**src/rtl/io_handshake_if.sv**
```systemverilog
// Board/datapath-facing signal bundle for the operator I/O controller.
// Handshake: Enter is a level the PC compares against its own copy; each
// accepted press flips it once, and in_valid marks the cycle after an IN capture.
interface io_handshake_if #(
  parameter int DATA_WIDTH = 32,
  parameter int SW_WIDTH   = 16
);
  logic                  button;
  logic [SW_WIDTH-1:0]   switches;
  logic                  Input;
  logic                  Output;
  logic [DATA_WIDTH-1:0] out_data;
  logic                  Enter;
  logic [DATA_WIDTH-1:0] in_data;
  logic                  in_valid;
  logic [DATA_WIDTH-1:0] display;
  logic                  waiting;

  modport slave (
    input  button, switches, Input, Output, out_data,
    output Enter, in_data, in_valid, display, waiting
  );

  modport master (
    output button, switches, Input, Output, out_data,
    input  Enter, in_data, in_valid, display, waiting
  );
endinterface

```
**src/rtl/io_handshake.sv**
```systemverilog
// Operator I/O controller: synchronizes and debounces the push button and
// advances exactly one IN/OUT instruction per clean press via the Enter level.
module io_handshake #(
  parameter int DATA_WIDTH      = 32,
  parameter int SW_WIDTH        = 16,
  parameter int DEBOUNCE_CYCLES = 50000
) (
  input  logic             clk,
  input  logic             reset,
  io_handshake_if.slave    io,
  output logic [1:0]       state_dbg
);
  localparam int CNT_W = $clog2(DEBOUNCE_CYCLES + 1);
  localparam logic [CNT_W-1:0] CNT_LAST = CNT_W'(DEBOUNCE_CYCLES - 1);

  typedef enum logic [1:0] {
    IDLE         = 2'd0,
    WAIT_PRESS   = 2'd1,
    WAIT_RELEASE = 2'd2
  } state_t;

  state_t state, state_n;

  logic                  btn_s1, btn_s2;
  logic [SW_WIDTH-1:0]   sw_s1, sw_s2;
  logic                  db, db_q;
  logic [CNT_W-1:0]      cnt;
  logic                  press;
  logic                  capture;
  logic                  io_active;

  logic                  enter_q;
  logic [DATA_WIDTH-1:0] in_data_q;
  logic                  in_valid_q;
  logic [DATA_WIDTH-1:0] display_q;
  logic                  waiting_q;

  always_ff @(posedge clk) begin
    if (reset) begin
      btn_s1 <= 1'b0;
      btn_s2 <= 1'b0;
      sw_s1  <= '0;
      sw_s2  <= '0;
    end else begin
      btn_s1 <= io.button;
      btn_s2 <= btn_s1;
      sw_s1  <= io.switches;
      sw_s2  <= sw_s1;
    end
  end

  // Any sample agreeing with db restarts the run, so short glitches never land.
  always_ff @(posedge clk) begin
    if (reset) begin
      db   <= 1'b0;
      db_q <= 1'b0;
      cnt  <= '0;
    end else begin
      db_q <= db;
      if (btn_s2 != db) begin
        if (cnt == CNT_LAST) begin
          db  <= btn_s2;
          cnt <= '0;
        end else begin
          cnt <= cnt + 1'b1;
        end
      end else begin
        cnt <= '0;
      end
    end
  end

  assign press     = db & ~db_q;
  assign io_active = io.Input | io.Output;

  always_comb begin
    state_n = state;
    capture = 1'b0;
    unique case (state)
      IDLE: begin
        if (io_active) state_n = WAIT_PRESS;
      end
      WAIT_PRESS: begin
        if (!io_active) begin
          state_n = IDLE;
        end else if (press) begin
          capture = 1'b1;
          state_n = WAIT_RELEASE;
        end
      end
      WAIT_RELEASE: begin
        if (!db) state_n = IDLE;
      end
      default: state_n = IDLE;
    endcase
  end

  always_ff @(posedge clk) begin
    if (reset) begin
      state      <= IDLE;
      enter_q    <= 1'b0;
      in_data_q  <= '0;
      in_valid_q <= 1'b0;
      display_q  <= '0;
      waiting_q  <= 1'b0;
    end else begin
      state      <= state_n;
      waiting_q  <= (state_n == WAIT_PRESS);
      in_valid_q <= capture & io.Input;
      if (capture) begin
        enter_q <= ~enter_q;
        if (io.Input)  in_data_q <= DATA_WIDTH'(sw_s2);
        if (io.Output) display_q <= io.out_data;
      end
    end
  end

  assign io.Enter    = enter_q;
  assign io.in_data  = in_data_q;
  assign io.in_valid = in_valid_q;
  assign io.display  = display_q;
  assign io.waiting  = waiting_q;
  assign state_dbg   = state;
endmodule

```
**src/flat_wrapper.sv**
```systemverilog
// flat-port wrapper written by rule: the top's interface ports become plain ports
module io_handshake_flat 
#(
  parameter int DATA_WIDTH      = 32,
  parameter int SW_WIDTH        = 16,
  parameter int DEBOUNCE_CYCLES = 50000
)
  (clk, reset, state_dbg, io_button, io_switches, io_Input, io_Output, io_out_data, io_Enter, io_in_data, io_in_valid, io_display, io_waiting);
  io_handshake_if #(.DATA_WIDTH(DATA_WIDTH), .SW_WIDTH(SW_WIDTH)) io_i ();
  input  logic clk;
  input  logic reset;
  output logic [1:0] state_dbg;
  input wire logic [$bits(io_i.button)-1:0] io_button;
  input wire logic [$bits(io_i.switches)-1:0] io_switches;
  input wire logic [$bits(io_i.Input)-1:0] io_Input;
  input wire logic [$bits(io_i.Output)-1:0] io_Output;
  input wire logic [$bits(io_i.out_data)-1:0] io_out_data;
  output wire logic [$bits(io_i.Enter)-1:0] io_Enter;
  output wire logic [$bits(io_i.in_data)-1:0] io_in_data;
  output wire logic [$bits(io_i.in_valid)-1:0] io_in_valid;
  output wire logic [$bits(io_i.display)-1:0] io_display;
  output wire logic [$bits(io_i.waiting)-1:0] io_waiting;
  assign io_i.button = io_button;
  assign io_i.switches = io_switches;
  assign io_i.Input = io_Input;
  assign io_i.Output = io_Output;
  assign io_i.out_data = io_out_data;
  assign io_Enter = io_i.Enter;
  assign io_in_data = io_i.in_data;
  assign io_in_valid = io_i.in_valid;
  assign io_display = io_i.display;
  assign io_waiting = io_i.waiting;
  io_handshake #(.DATA_WIDTH(DATA_WIDTH), .SW_WIDTH(SW_WIDTH), .DEBOUNCE_CYCLES(DEBOUNCE_CYCLES)) u_core (.clk(clk), .reset(reset), .io(io_i), .state_dbg(state_dbg));
endmodule
```
**config.mk**
```make
export PLATFORM = ihp-sg13g2
export DESIGN_NAME = io_handshake_flat
export DESIGN_NICKNAME = d
export VERILOG_FILES = /design/src/rtl/io_handshake_if.sv /design/src/rtl/io_handshake.sv /design/src/flat_wrapper.sv
export SDC_FILE = /design/constraint.sdc
export NUM_CORES = 1
export LEC_CHECK = 0
export BUFFER_PORTS_ARGS = -buffer_cell sg13g2_buf_2
export CORE_ASPECT_RATIO = 1.1
export CORE_MARGIN = 20
export CORE_UTILIZATION = 57
export DETAILED_ROUTE_END_ITERATION = 7
export MAX_ROUTING_LAYER = Metal4
export PLACE_DENSITY_LB_ADDON = 0.25
export RECOVER_POWER = 25
export SLEW_MARGIN = 20
export SYNTH_ARGS = -nofsm -noshare
export SYNTH_HDL_FRONTEND = slang
export SYNTH_SLANG_ARGS = --single-unit
export TNS_END_PERCENT = 30
```
**constraint.sdc**
```tcl
create_clock -name clk -period 1.73 [get_ports clk]
set_clock_uncertainty 0.1 [all_clocks]
set_input_delay 0.346 -clock clk [delete_from_list [all_inputs] [get_ports clk]]
set_output_delay 0.346 -clock clk [all_outputs]
set_load 0.01 [all_outputs]
```
**ihp-sg13g2_excerpts/config.mk**
```make
# Excerpt of ihp-sg13g2/config.mk
# A value set with ?= is a default, which the design's own settings replace.
export DONT_USE_CELLS += \
sg13g2_lgcp_1 \
sg13g2_sighold \
sg13g2_slgcp_1 \
sg13g2_dfrbp_2
export IO_PLACER_V ?= Metal2
export IO_PLACER_H ?= Metal3
export MIN_ROUTING_LAYER    ?= Metal2
export MAX_ROUTING_LAYER    ?= Metal5
```
**ihp-sg13g2_excerpts/tech.lef**
```lef
# Excerpt of ihp-sg13g2/lef/sg13g2_tech.lef
LAYER Metal2
  TYPE ROUTING ;
  DIRECTION VERTICAL ;
  PITCH 0.48 ;
  WIDTH 0.20 ;
END Metal2
LAYER Metal3
  TYPE ROUTING ;
  DIRECTION HORIZONTAL ;
  PITCH 0.42 ;
  WIDTH 0.20 ;
END Metal3
LAYER Metal4
  TYPE ROUTING ;
  DIRECTION VERTICAL ;
  PITCH 0.48 ;
  WIDTH 0.20 ;
END Metal4
LAYER Metal5
  TYPE ROUTING ;
  DIRECTION HORIZONTAL ;
  PITCH 0.42 ;
  WIDTH 0.20 ;
END Metal5
# Excerpt of ihp-sg13g2/lef/sg13g2_stdcell.lef
SITE CoreSite
  CLASS CORE ;
  SIZE 0.48 BY 3.78 ;
END CoreSite
```
**ihp-sg13g2_excerpts/setRC.tcl**
```tcl
# Excerpt of ihp-sg13g2/setRC.tcl
# kohm/um and pF/um, for estimates until the routed wires are extracted.
set_layer_rc -layer Metal2 -resistance 2.53519E-03 -capacitance 1.69121E-04
set_layer_rc -layer Metal3 -resistance 1.54329E-03 -capacitance 1.82832E-04
set_layer_rc -layer Metal4 -resistance 6.31424E-04 -capacitance 1.66454E-04
set_layer_rc -layer Metal5 -resistance 6.84051E-04 -capacitance 8.57431E-05
set_wire_rc -signal -resistance 2.07259E-03 -capacitance 1.73072E-04
set_wire_rc -clock -resistance 2.48603E-03 -capacitance 1.44812E-04
```
**ihp-sg13g2_excerpts/cells.lib**
```liberty
/* Excerpt of the cell library that the flow read, with its values unchanged. It holds, for a
   selection of cell families, the type with the most total area after synthesis (run 1). Some cells
   of the worst setup path after synthesis (run 1) are included. Delay tables are given for some
   arcs of that path, cut to the rows and columns near its slews and loads. Further tables are
   examples, with their first few index points only. Everything else is left out. */
/* ihp-sg13g2/lib/sg13g2_stdcell_typ_1p20V_25C.lib */
library (sg13g2_stdcell_typ_1p20V_25C) {
  delay_model : table_lookup;
  capacitive_load_unit (1,pf);
  leakage_power_unit : "1pW";
  time_unit : "1ns";
  voltage_unit : "1V";
  nom_temperature : 25;
  nom_voltage : 1.2;
  operating_conditions (sg13g2_stdcell_typ_1p20V_25C) {
    process : 1;
    temperature : 25;
    voltage : 1.2;
  }
  power_lut_template (POWER_7x7ds1) {
    variable_1 : input_transition_time;
    variable_2 : total_output_net_capacitance;
  }
  lu_table_template (TIMING_DELAY_7x7ds1) {
    variable_1 : input_net_transition;
    variable_2 : total_output_net_capacitance;
  }
  power_lut_template (passive_POWER_7x1ds1) {
    variable_1 : input_transition_time;
  }
  cell (sg13g2_a21oi_1) {
    area : 9.072;
    cell_leakage_power : 114.477;
    pin (Y) {
      direction : "output";
      function : "!((A1*A2)+B1)";
    }
    pin (A1) {
      direction : "input";
      capacitance : 0.00301392;
    }
    pin (A2) {
      direction : "input";
      capacitance : 0.00304949;
    }
    pin (B1) {
      direction : "input";
      capacitance : 0.00287829;
    }
  }
  cell (sg13g2_buf_8) {
    area : 23.5872;
    pin (X) {
      direction : "output";
      function : "A";
      timing () {
        related_pin : "A";
        timing_sense : positive_unate;
        timing_type : combinational;
        cell_rise (TIMING_DELAY_7x7ds1) {
          index_1 ("0.174, 0.3294");
          index_2 ("0.001, 0.1872");
          values ( \
            "0.118276, 0.194256", \
            "0.153844, 0.234287" \
          );
        }
      }
    }
    pin (A) {
      direction : "input";
      capacitance : 0.00856578;
    }
  }
  cell (sg13g2_dfrbpq_1) {
    area : 48.9888;
    cell_leakage_power : 510.516;
    pin (Q) {
      direction : "output";
      function : "IQ";
      timing () {
        related_pin : "CLK";
        timing_sense : non_unate;
        timing_type : rising_edge;
        cell_rise (TIMING_DELAY_7x7ds1) {
          index_1 ("0.0186, 0.0966, 0.174");
          index_2 ("0.001, 0.0234, 0.039");
          values ( \
            "0.156312, 0.221556, 0.264872", \
            "0.193883, 0.259702, 0.303134", \
            "0.219552, 0.28525, 0.328671" \
          );
        }
      }
    }
    pin (CLK) {
      direction : "input";
      capacitance : 0.00276968;
      internal_power () {
        rise_power (passive_POWER_7x1ds1) {
          index_1 ("0.0186, 0.0966");
          values ( \
            "0.0110468, 0.0106605" \
          );
        }
      }
    }
    pin (D) {
      direction : "input";
      capacitance : 0.00141962;
    }
    pin (RESET_B) {
      direction : "input";
      capacitance : 0.00508666;
    }
    ff (IQ,IQN) {
      clear : "RESET_B'";
      clocked_on : "CLK";
      next_state : "D";
    }
  }
  cell (sg13g2_nand2_1) {
    area : 7.2576;
    cell_leakage_power : 81.2456;
    pin (Y) {
      direction : "output";
      function : "!(A*B)";
      internal_power () {
        related_pin : "B";
        rise_power (POWER_7x7ds1) {
          index_1 ("0.0186, 0.0966, 0.174");
          index_2 ("0.001, 0.0234, 0.039");
          values ( \
            "0.00191815, 0.00206323, 0.00203896", \
            "0.00176814, 0.00192937, 0.00193448", \
            "0.00188254, 0.00186873, 0.00190522" \
          );
        }
      }
    }
    pin (A) {
      direction : "input";
      capacitance : 0.00288593;
    }
    pin (B) {
      direction : "input";
      capacitance : 0.00297812;
    }
  }
  cell (sg13g2_nor2_1) {
    area : 7.2576;
    pin (Y) {
      direction : "output";
      function : "!(A+B)";
      timing () {
        related_pin : "A";
        timing_sense : negative_unate;
        timing_type : combinational;
        cell_fall (TIMING_DELAY_7x7ds1) {
          index_1 ("0.0186, 0.0966, 0.174");
          index_2 ("0.001, 0.0234");
          values ( \
            "0.025147, 0.0766595", \
            "0.0514367, 0.123247", \
            "0.0665129, 0.158645" \
          );
        }
      }
    }
    pin (A) {
      direction : "input";
      capacitance : 0.00304068;
    }
    pin (B) {
      direction : "input";
      capacitance : 0.00291906;
    }
  }
  cell (sg13g2_or4_1) {
    area : 14.5152;
    pin (X) {
      direction : "output";
      function : "(A+B+C+D)";
      timing () {
        related_pin : "C";
        timing_sense : positive_unate;
        timing_type : combinational;
        cell_fall (TIMING_DELAY_7x7ds1) {
          index_1 ("0.0186, 0.0966");
          index_2 ("0.001, 0.0234, 0.039");
          values ( \
            "0.166238, 0.252877, 0.294672", \
            "0.191865, 0.279143, 0.320768" \
          );
        }
      }
    }
    pin (A) {
      direction : "input";
      capacitance : 0.00258785;
    }
    pin (B) {
      direction : "input";
      capacitance : 0.00249715;
    }
    pin (C) {
      direction : "input";
      capacitance : 0.00246439;
    }
    pin (D) {
      direction : "input";
      capacitance : 0.00238229;
    }
  }
}
```
Cells and area after synthesis (run 1), for the excerpt's cell types
- instances and area (library cell ; count ; area of all instances (sq um)):
    dfrbpq_1 ; 104 ; 5094.8
    nand2_1 ; 85 ; 616.9
    a21oi_1 ; 51 ; 462.7
    nor2_1 ; 18 ; 130.6
    buf_8 ; 4 ; 94.3
    or4_1 ; 2 ; 29.0
    types not in the excerpt (20) ; 148 ; 1411.6
    all cells ; 412 ; 7840.0

Slew, load and delay along the worst setup path after synthesis (run 1)
No wires, ideal clock.
- kind: register to register
- launch clock arrival: 0.0000 ns
- arc by arc (library cell ; pins ; transitions ; input slew (ns) ; fanout ; load capacitance (pF) ; arc delay (ns)):
    dfrbpq_1 ; CLK->Q ; rise->rise ; 0.0000 ; 6 ; 0.0202 ; 0.2030
    nand4_1 ; B->Y ; rise->fall ; 0.0906 ; 1 ; 0.0036 ; 0.1160
    buf_4 ; A->X ; fall->fall ; 0.0842 ; 8 ; 0.0230 ; 0.1094
    or4_1 ; C->X ; fall->fall ; 0.0344 ; 2 ; 0.0063 ; 0.1920
    o21ai_1 ; A2->Y ; fall->rise ; 0.0529 ; 3 ; 0.0147 ; 0.1694
    buf_8 ; A->X ; rise->rise ; 0.1804 ; 10 ; 0.0301 ; 0.1316
    nor2_1 ; A->Y ; rise->fall ; 0.0358 ; 1 ; 0.0014 ; 0.0320
- data arrival time: 0.9535 ns
- data required time: 1.5106 ns
- slack: 0.5571 ns

==> flow_metrics.py, run 1 <==
metrics = {
    "clock_tree": {
        "numClockSinks": 104,
        "cts_tree": "done",
        "cts.htree.levels": 4,
        "cts.path.max_buffers": 2,
        "post_cts_resized": 0,
        "cts_made_buffers": 17,
        "path_clk_slew_ns": 0.04,
        "cts_hold_buf": 0,
        "clock_latency_ns": 0.34,
        "post-cts-setup-buffers": 0,
        "cts_root_buffer": "buf_4",
    },
    "worst_setup_path": {
        "r2r_end": "u_core.io.display[29]",
        "worstPathMaxFanout": 8,
        "arrival_ns": 1.54,
        "cp.required_ns": 1.84,
        "crit_path_start_kind": "register",
        "critPathCapture": "u_core.io.display[29]",
        "r2r_cells": 6,
        "end_kind": "register",
        "critPathLaunch": "u_core.db",
        "reg2reg_slack_ns": 0.31,
        "setup.worst_path.class": "reg -> reg",
        "r2r-start": "u_core.db",
    },
    "yosys": {
        "syn_avg_cell_area_um2": 19.0,
        "synth_top_area_share_pct": 65.0,
        "synth_comb_area_leader": "simple AND/OR/NAND/NOR gates",
        "yosysTopAreaCell": "dfrbpq_1",
        "yosys-top-cells-area": "dfrbpq_1 65%, nand2_1 7.9%, a21oi_1 5.9%, nor2b_1 4.4%, buf_1 2.6%",
        "synth-xor-area-share_pct": 2.96,
        "synth_seq_cells": 104,
        "synth_compound_area_share_pct": 6.25,
        "synth_cell_types": 26,
        "syn_inst": 412,
        "synth_top_flop_cell": "dfrbpq_1",
        "yosysMostFrequentCell": "dfrbpq_1",
        "yosys.area_share.simple_pct": 20.5,
        "syn_area_um2": 7840,
        "synth_common_cells": "104 x dfrbpq_1, 85 x nand2_1, 51 x a21oi_1",
        "synth.area.mux_share_pct": 0,
        "ys_seq_area_share_pct": 65.0,
        "yosysWarnings": 1,
    },
    "die": {
        "die_area_um2": 24700,
        "n_tap_cell": 0,
        "initial_core_util_pct": 60.1,
        "fp.dieW_um": 152,
        "core_um2": 13000,
        "fp.dieH_um": 163,
        "num_rows": 31,
        "io_pins": 122,
    },
    "hold_path": {
        "hold_class": "in -> reg",
    },
    "final_layout": {
        "fin_nets": 698,
        "fillers": 556,
        "area_growth_pct": 27.0,
        "n_antenna_cell": 0,
        "multi_input_area_um2": 2330,
        "drive_gt1_share_pct": 19.4,
        "stdcell_count": 651,
        "regArea_um2": 5090,
    },
    "sta": {
        "slew_violations": 0,
        "worstMarginPinSlew_ns": 0.328,
        "tns_ns": 0,
        "fmax_ghz": 0.702,
        "fin_crit_sh_pct": 82.3,
        "hold_violations": 0,
        "rsz0062_at_grt": "false",
        "slew_headroom_pct": 86.9,
        "min_period_ns": 1.42,
        "finalSetupViolations": 0,
        "drv_fanout": 1,
    },
    "global_route": {
        "grt_pass1_wl_um": 21300,
        "globalRouteTotalUtil_pct": 10.7,
        "grt_max_degree": 17,
        "grt_pass1_vias": 3273,
        "antenna_found_initial": 0,
        "globalRouteOverflowTotal": 0,
    },
    "run_status": {
        "outcome": "complete, but fails checks",
        "violations": "fanout limit",
    },
    "job": {
        "drv_cap": 0,
    },
    "detailed_routing": {
        "firstDrtPassIters": 4,
        "dr_total_vias": 3109,
        "vias_per_cell": 4.78,
        "drt_iter0_markers": 176,
        "drcViolationCount": 0,
        "routedWlPerCell_um": 20.7,
        "ant_nets": 0,
        "drt-total-wl_um": 13500,
    },
    "place": {
        "gp_congestion": 0.726,
        "numPortBuffers": 105,
        "dp_hpwl_um": 10900,
        "dp.cells": 626,
    },
    "pwr": {
        "p_per_area_nw_per_um2": 471,
        "ir_drop_uv": 6400,
        "p_leak_nw": 247,
        "totalPowerFinal_mw": 4.68,
    },
}
==> logic make-up (layout without fill, tap and decap cells) <==
kind of cell,count (synthesis),in the layout
AND/OR/NAND/NOR,191,191
flip-flops,104,104
buffers and inverters,45,166
AO/OA/AOI/OAI,54,54
XOR/XNOR,16,16
other,2,120
==> final cells by class <==
cell class	count	area share (%)
Multi-Input combinational cell	261	23.4
Inverter	6	0.328
Timing Repair Buffer	135	11.9
Tie cell	120	8.75
Sequential cell	104	51.2
Clock buffer	17	3.94
Clock inverter	8	0.437
==> critical path, cell delays in order (launching register included) <==
cell and delay [ns]:
dfrbpq_1 0.23, nand3b_1 0.23, nor3_2 0.25, buf_1 0.15
buf_1 0.17, nand2_1 0.10, a21oi_1 0.08
==> state kept, by name, summed over array words and instances, names as in the netlist <==
name,cells
u_core.btn_s1,1
u_core.btn_s2,1
u_core.cnt,16
u_core.db,1
u_core.db_q,1
u_core.io.Enter,1
u_core.io.display,32
u_core.io.in_data,16
u_core.io.in_valid,1
u_core.state_dbg,2
u_core.sw_s1,16
u_core.sw_s2,16
==> layout by cell type, fill, tap and decap left out <==
master,n
or2_1,5
and4_1,1
nand4_1,5
tiehi,104
or4_1,2
buf_2,106
dfrbpq_1,104
nand2_1,85
xor2_1,5
nor3_1,3
inv_1,14
nand3b_1,1
nor2_1,18
o21ai_1,3
xnor2_1,11
buf_8,17
nor3_2,2
buf_4,1
nor4_1,7
nor2b_1,38
tielo,16
a21oi_1,51
buf_1,28
nand3_1,4
or3_1,2
nand2b_1,18
==> power by group <==
| part | total [mW] | switching [mW] | internal [mW] |
|---|---|---|---|
| Sequential | 3.29 | 0.00668 | 3.29 |
| Clock | 1.27 | 0.553 | 0.712 |
| Combinational | 0.126 | 0.0722 | 0.0535 |
| Total | 4.68 | 0.632 | 4.05 |
==> per-layer routing <==
layer	vias to the layer above	track usage [%]	routed length, µm
Metal2	1329	21.1	7830
Metal5	-	-	0
Metal3	30	11.0	5540
Metal4	0	0	109
Metal1	1750	-	-
==> how the worst min path moves through the flow <==
| stage | from | endpoint | cells past startpoint |
|---|---|---|---|
| 3_3_place_gp | u_core.sw_s1[13] | u_core.sw_s2[13] | 1 |
| 4_1_cts | io_switches[0] | u_core.sw_s1[0] | 2 |
| 5_1_grt | io_switches[5] | u_core.sw_s1[5] | 2 |
| 6_report | io_switches[4] | u_core.sw_s1[4] | 2 |
| 3_5_place_dp | u_core.sw_s1[4] | u_core.sw_s2[4] | 1 |
| 2_1_floorplan | u_core.btn_s1 | u_core.btn_s2 | 1 |
==> stage by stage <==
stage               hold slack, ns  instance area, µm²  util [%]  setup slack [ns]
global placement             0.150                9520      73.0             0.387
CTS                         0.0453                9960      76.3             0.297
floorplan                    0.146                8700         -             0.557
global route                0.0302                9950      76.3             0.160
detailed placement           0.149                9520      73.0             0.305
finish                      0.0564                9950      76.3             0.306
Power figures use the tool's default switching activity.
==> inputs of run 2 (changes only) <==
--- a/config.mk
+++ b/config.mk
@@ -8,7 +8,7 @@
 export BUFFER_PORTS_ARGS = -buffer_cell sg13g2_buf_2
 export CORE_ASPECT_RATIO = 1.1
 export CORE_MARGIN = 20
-export CORE_UTILIZATION = 57
+export CORE_UTILIZATION = 53
 export DETAILED_ROUTE_END_ITERATION = 7
 export MAX_ROUTING_LAYER = Metal4
 export PLACE_DENSITY_LB_ADDON = 0.25
==> constraint.sdc (replaced) <==
create_clock -name clk -period 1.35 [get_ports clk]
set_clock_uncertainty 0.1 [all_clocks]
set_input_delay 0.27 -clock clk [delete_from_list [all_inputs] [get_ports clk]]
set_output_delay 0.27 -clock clk [all_outputs]
set_load 0.01 [all_outputs]
==> run 2 against run 1 <==
  * The run still ends with fanout limit unresolved
  * Critical path depth unchanged
  * Power is 30% higher
  * First-iteration DRC count is 23% lower
  * Via count up 7.2%
==> flow_metrics.py, run 2 (same netlist as run 1, synthesis figures left out) <==
metrics = {
    "sta": {
        "fin_crit_sh_pct": 93.5,
        "finalSetupViolations": 0,
        "tns_ns": 0,
        "rsz0062_at_grt": "false",
        "slew_headroom_pct": 91.9,
        "whs_ns": 0.0113,
        "hold_violations": 0,
        "fmax_ghz": 0.792,
        "slew_violations": 0,
        "worst_slack_ns": 0.0880,
        "drv_fanout": 1,
        "worstMarginPinSlew_ns": 0.204,
        "min_period_ns": 1.26,
    },
    "final_layout": {
        "area_growth_pct": 37.2,
        "final_common_cell": "buf_2",
        "fin_nets": 752,
        "n_antenna_cell": 0,
        "fin_util_pct": 74.5,
        "drive_gt1_share_pct": 18.9,
        "largest_reg_flops": 32,
        "final_cell_mix": "111 x buf_2, 104 x dfrbpq_1, 104 x tiehi",
        "fillers": 618,
    },
    "clock_tree": {
        "cts_made_buffers": 17,
        "cts_root_buffer": "buf_4",
        "cts.path.max_buffers": 2,
        "path_clk_slew_ns": 0.04,
        "cts.htree.levels": 4,
        "cts_tree": "done",
        "clock_latency_ns": 0.33,
        "numClockSinks": 104,
    },
    "detailed_routing": {
        "drt_iter0_markers": 136,
        "firstDrtPassIters": 4,
        "routedWlPerCell_um": 20.6,
        "vias_per_cell": 4.73,
        "routed-wl-metal4_um": 139,
        "dr_total_vias": 3334,
        "drt-total-wl_um": 14500,
        "dr_wl_metal3_um": 5710,
        "drcViolationCount": 0,
        "wl_metal2_um": 8670,
        "ant_nets": 0,
    },
    "place": {
        "numPortBuffers": 105,
        "dp_hpwl_um": 11000,
        "pre_cts_slack_ns": 0.0528,
        "gp_congestion": 0.673,
    },
    "pwr": {
        "p_per_area_nw_per_um2": 566,
        "power.share.combinational_pct": 4.0,
        "power.share.switching_pct": 13.6,
        "p_leak_nw": 298,
        "power_switching_mw": 0.826,
        "p_int_mw": 5.26,
        "p_clk_share_pct": 26.7,
        "seq_power_share_pct": 69.4,
        "ir_drop_uv": 5460,
        "totalPowerFinal_mw": 6.08,
    },
    "worst_setup_path": {
        "r2r_cells": 6,
        "worstPathMaxFanout": 8,
        "arrival_ns": 1.37,
        "end_kind": "register",
        "r2r-start": "u_core.state_dbg[0]",
        "reg2reg_slack_ns": 0.09,
        "setup.worst_path.class": "reg -> reg",
        "crit_path_start_kind": "register",
        "critPathLaunch": "u_core.state_dbg[0]",
        "cp.required_ns": 1.46,
    },
    "die": {
        "num_rows": 33,
        "initial_core_util_pct": 54.3,
        "n_tap_cell": 0,
        "die_area_um2": 26100,
        "fp.dieH_um": 168,
        "fp.dieW_um": 156,
        "io_pins": 122,
        "core_um2": 14400,
    },
    "run_status": {
        "outcome": "complete, but fails checks",
        "violations": "fanout limit",
    },
    "hold_path": {
        "hold_class": "in -> reg",
        "holdPathStages": 3,
        "hp-start": "io_out_data[6]",
    },
    "global_route": {
        "grt_max_degree": 17,
        "globalRouteOverflowTotal": 0,
        "grt_pass1_wl_um": 22300,
        "globalRouteTotalUtil_pct": 10.4,
        "antenna_found_initial": 0,
        "grt_pass1_vias": 3430,
    },
    "job": {
        "drv_cap": 0,
    },
}
run 2: layout make-up:
cell class              instances  area (µm²)  share of cell area (%)
clock inverters                 8        43.5                   0.405
inverters                       6        32.7                   0.304
flip-flops and latches        104        5090                    47.4
multi-input cells             261        2330                    21.7
clock buffers                  17         392                    3.64
repair buffers                189        1990                    18.5
tie cells                     120         871                    8.10
run 2: final timing paths:
kind,end
setup / recovery,u_core.io.display[26]
hold / removal,u_core.io.display[6]
setup reg to reg,u_core.io.display[26]
hold reg to reg,u_core.sw_s2[0]
run 2: metrics by stage:
stage	area, µm²	std cells
2_1_floorplan	8700	530
3_3_place_gp	9590	635
3_5_place_dp	9590	635
4_1_cts	10500	689
5_1_grt	10800	705
6_report	10800	705
run 2: power by group through the flow:
stage | logic (mW) | registers, mW | clock network [mW]
after floorplan | 0.0970 | 4.26 | 0
after detailed placement | 0.156 | 4.26 | 0
after global routing | 0.268 | 4.22 | 1.78
after CTS | 0.208 | 4.22 | 1.66
after global placement | 0.155 | 4.26 | 0
final | 0.242 | 4.22 | 1.62
run 2: repair_timing:
item                       CTS  global route
hold buffers                29            13
hold endpoints to repair    29            13
setup endpoints to repair    0            31
gates resized for setup      0             4
setup buffers                0             3
run 2: routing by layer:
layer	up-vias	part of all wire (%)	GRT usage, %
Metal5	-	0	-
Metal4	0	0.96	0
Metal3	29	39	10.7
Metal2	1443	60	20.5
Metal1	1862	-	-
run 2: worst max-delay path, stage by stage (launching register included):
cell	delay, ns
dfrbpq_1	0.20
nand3b_1	0.19
or3_2	0.26
buf_2	0.12
buf_2	0.13
nand2_1	0.06
a21oi_1	0.07
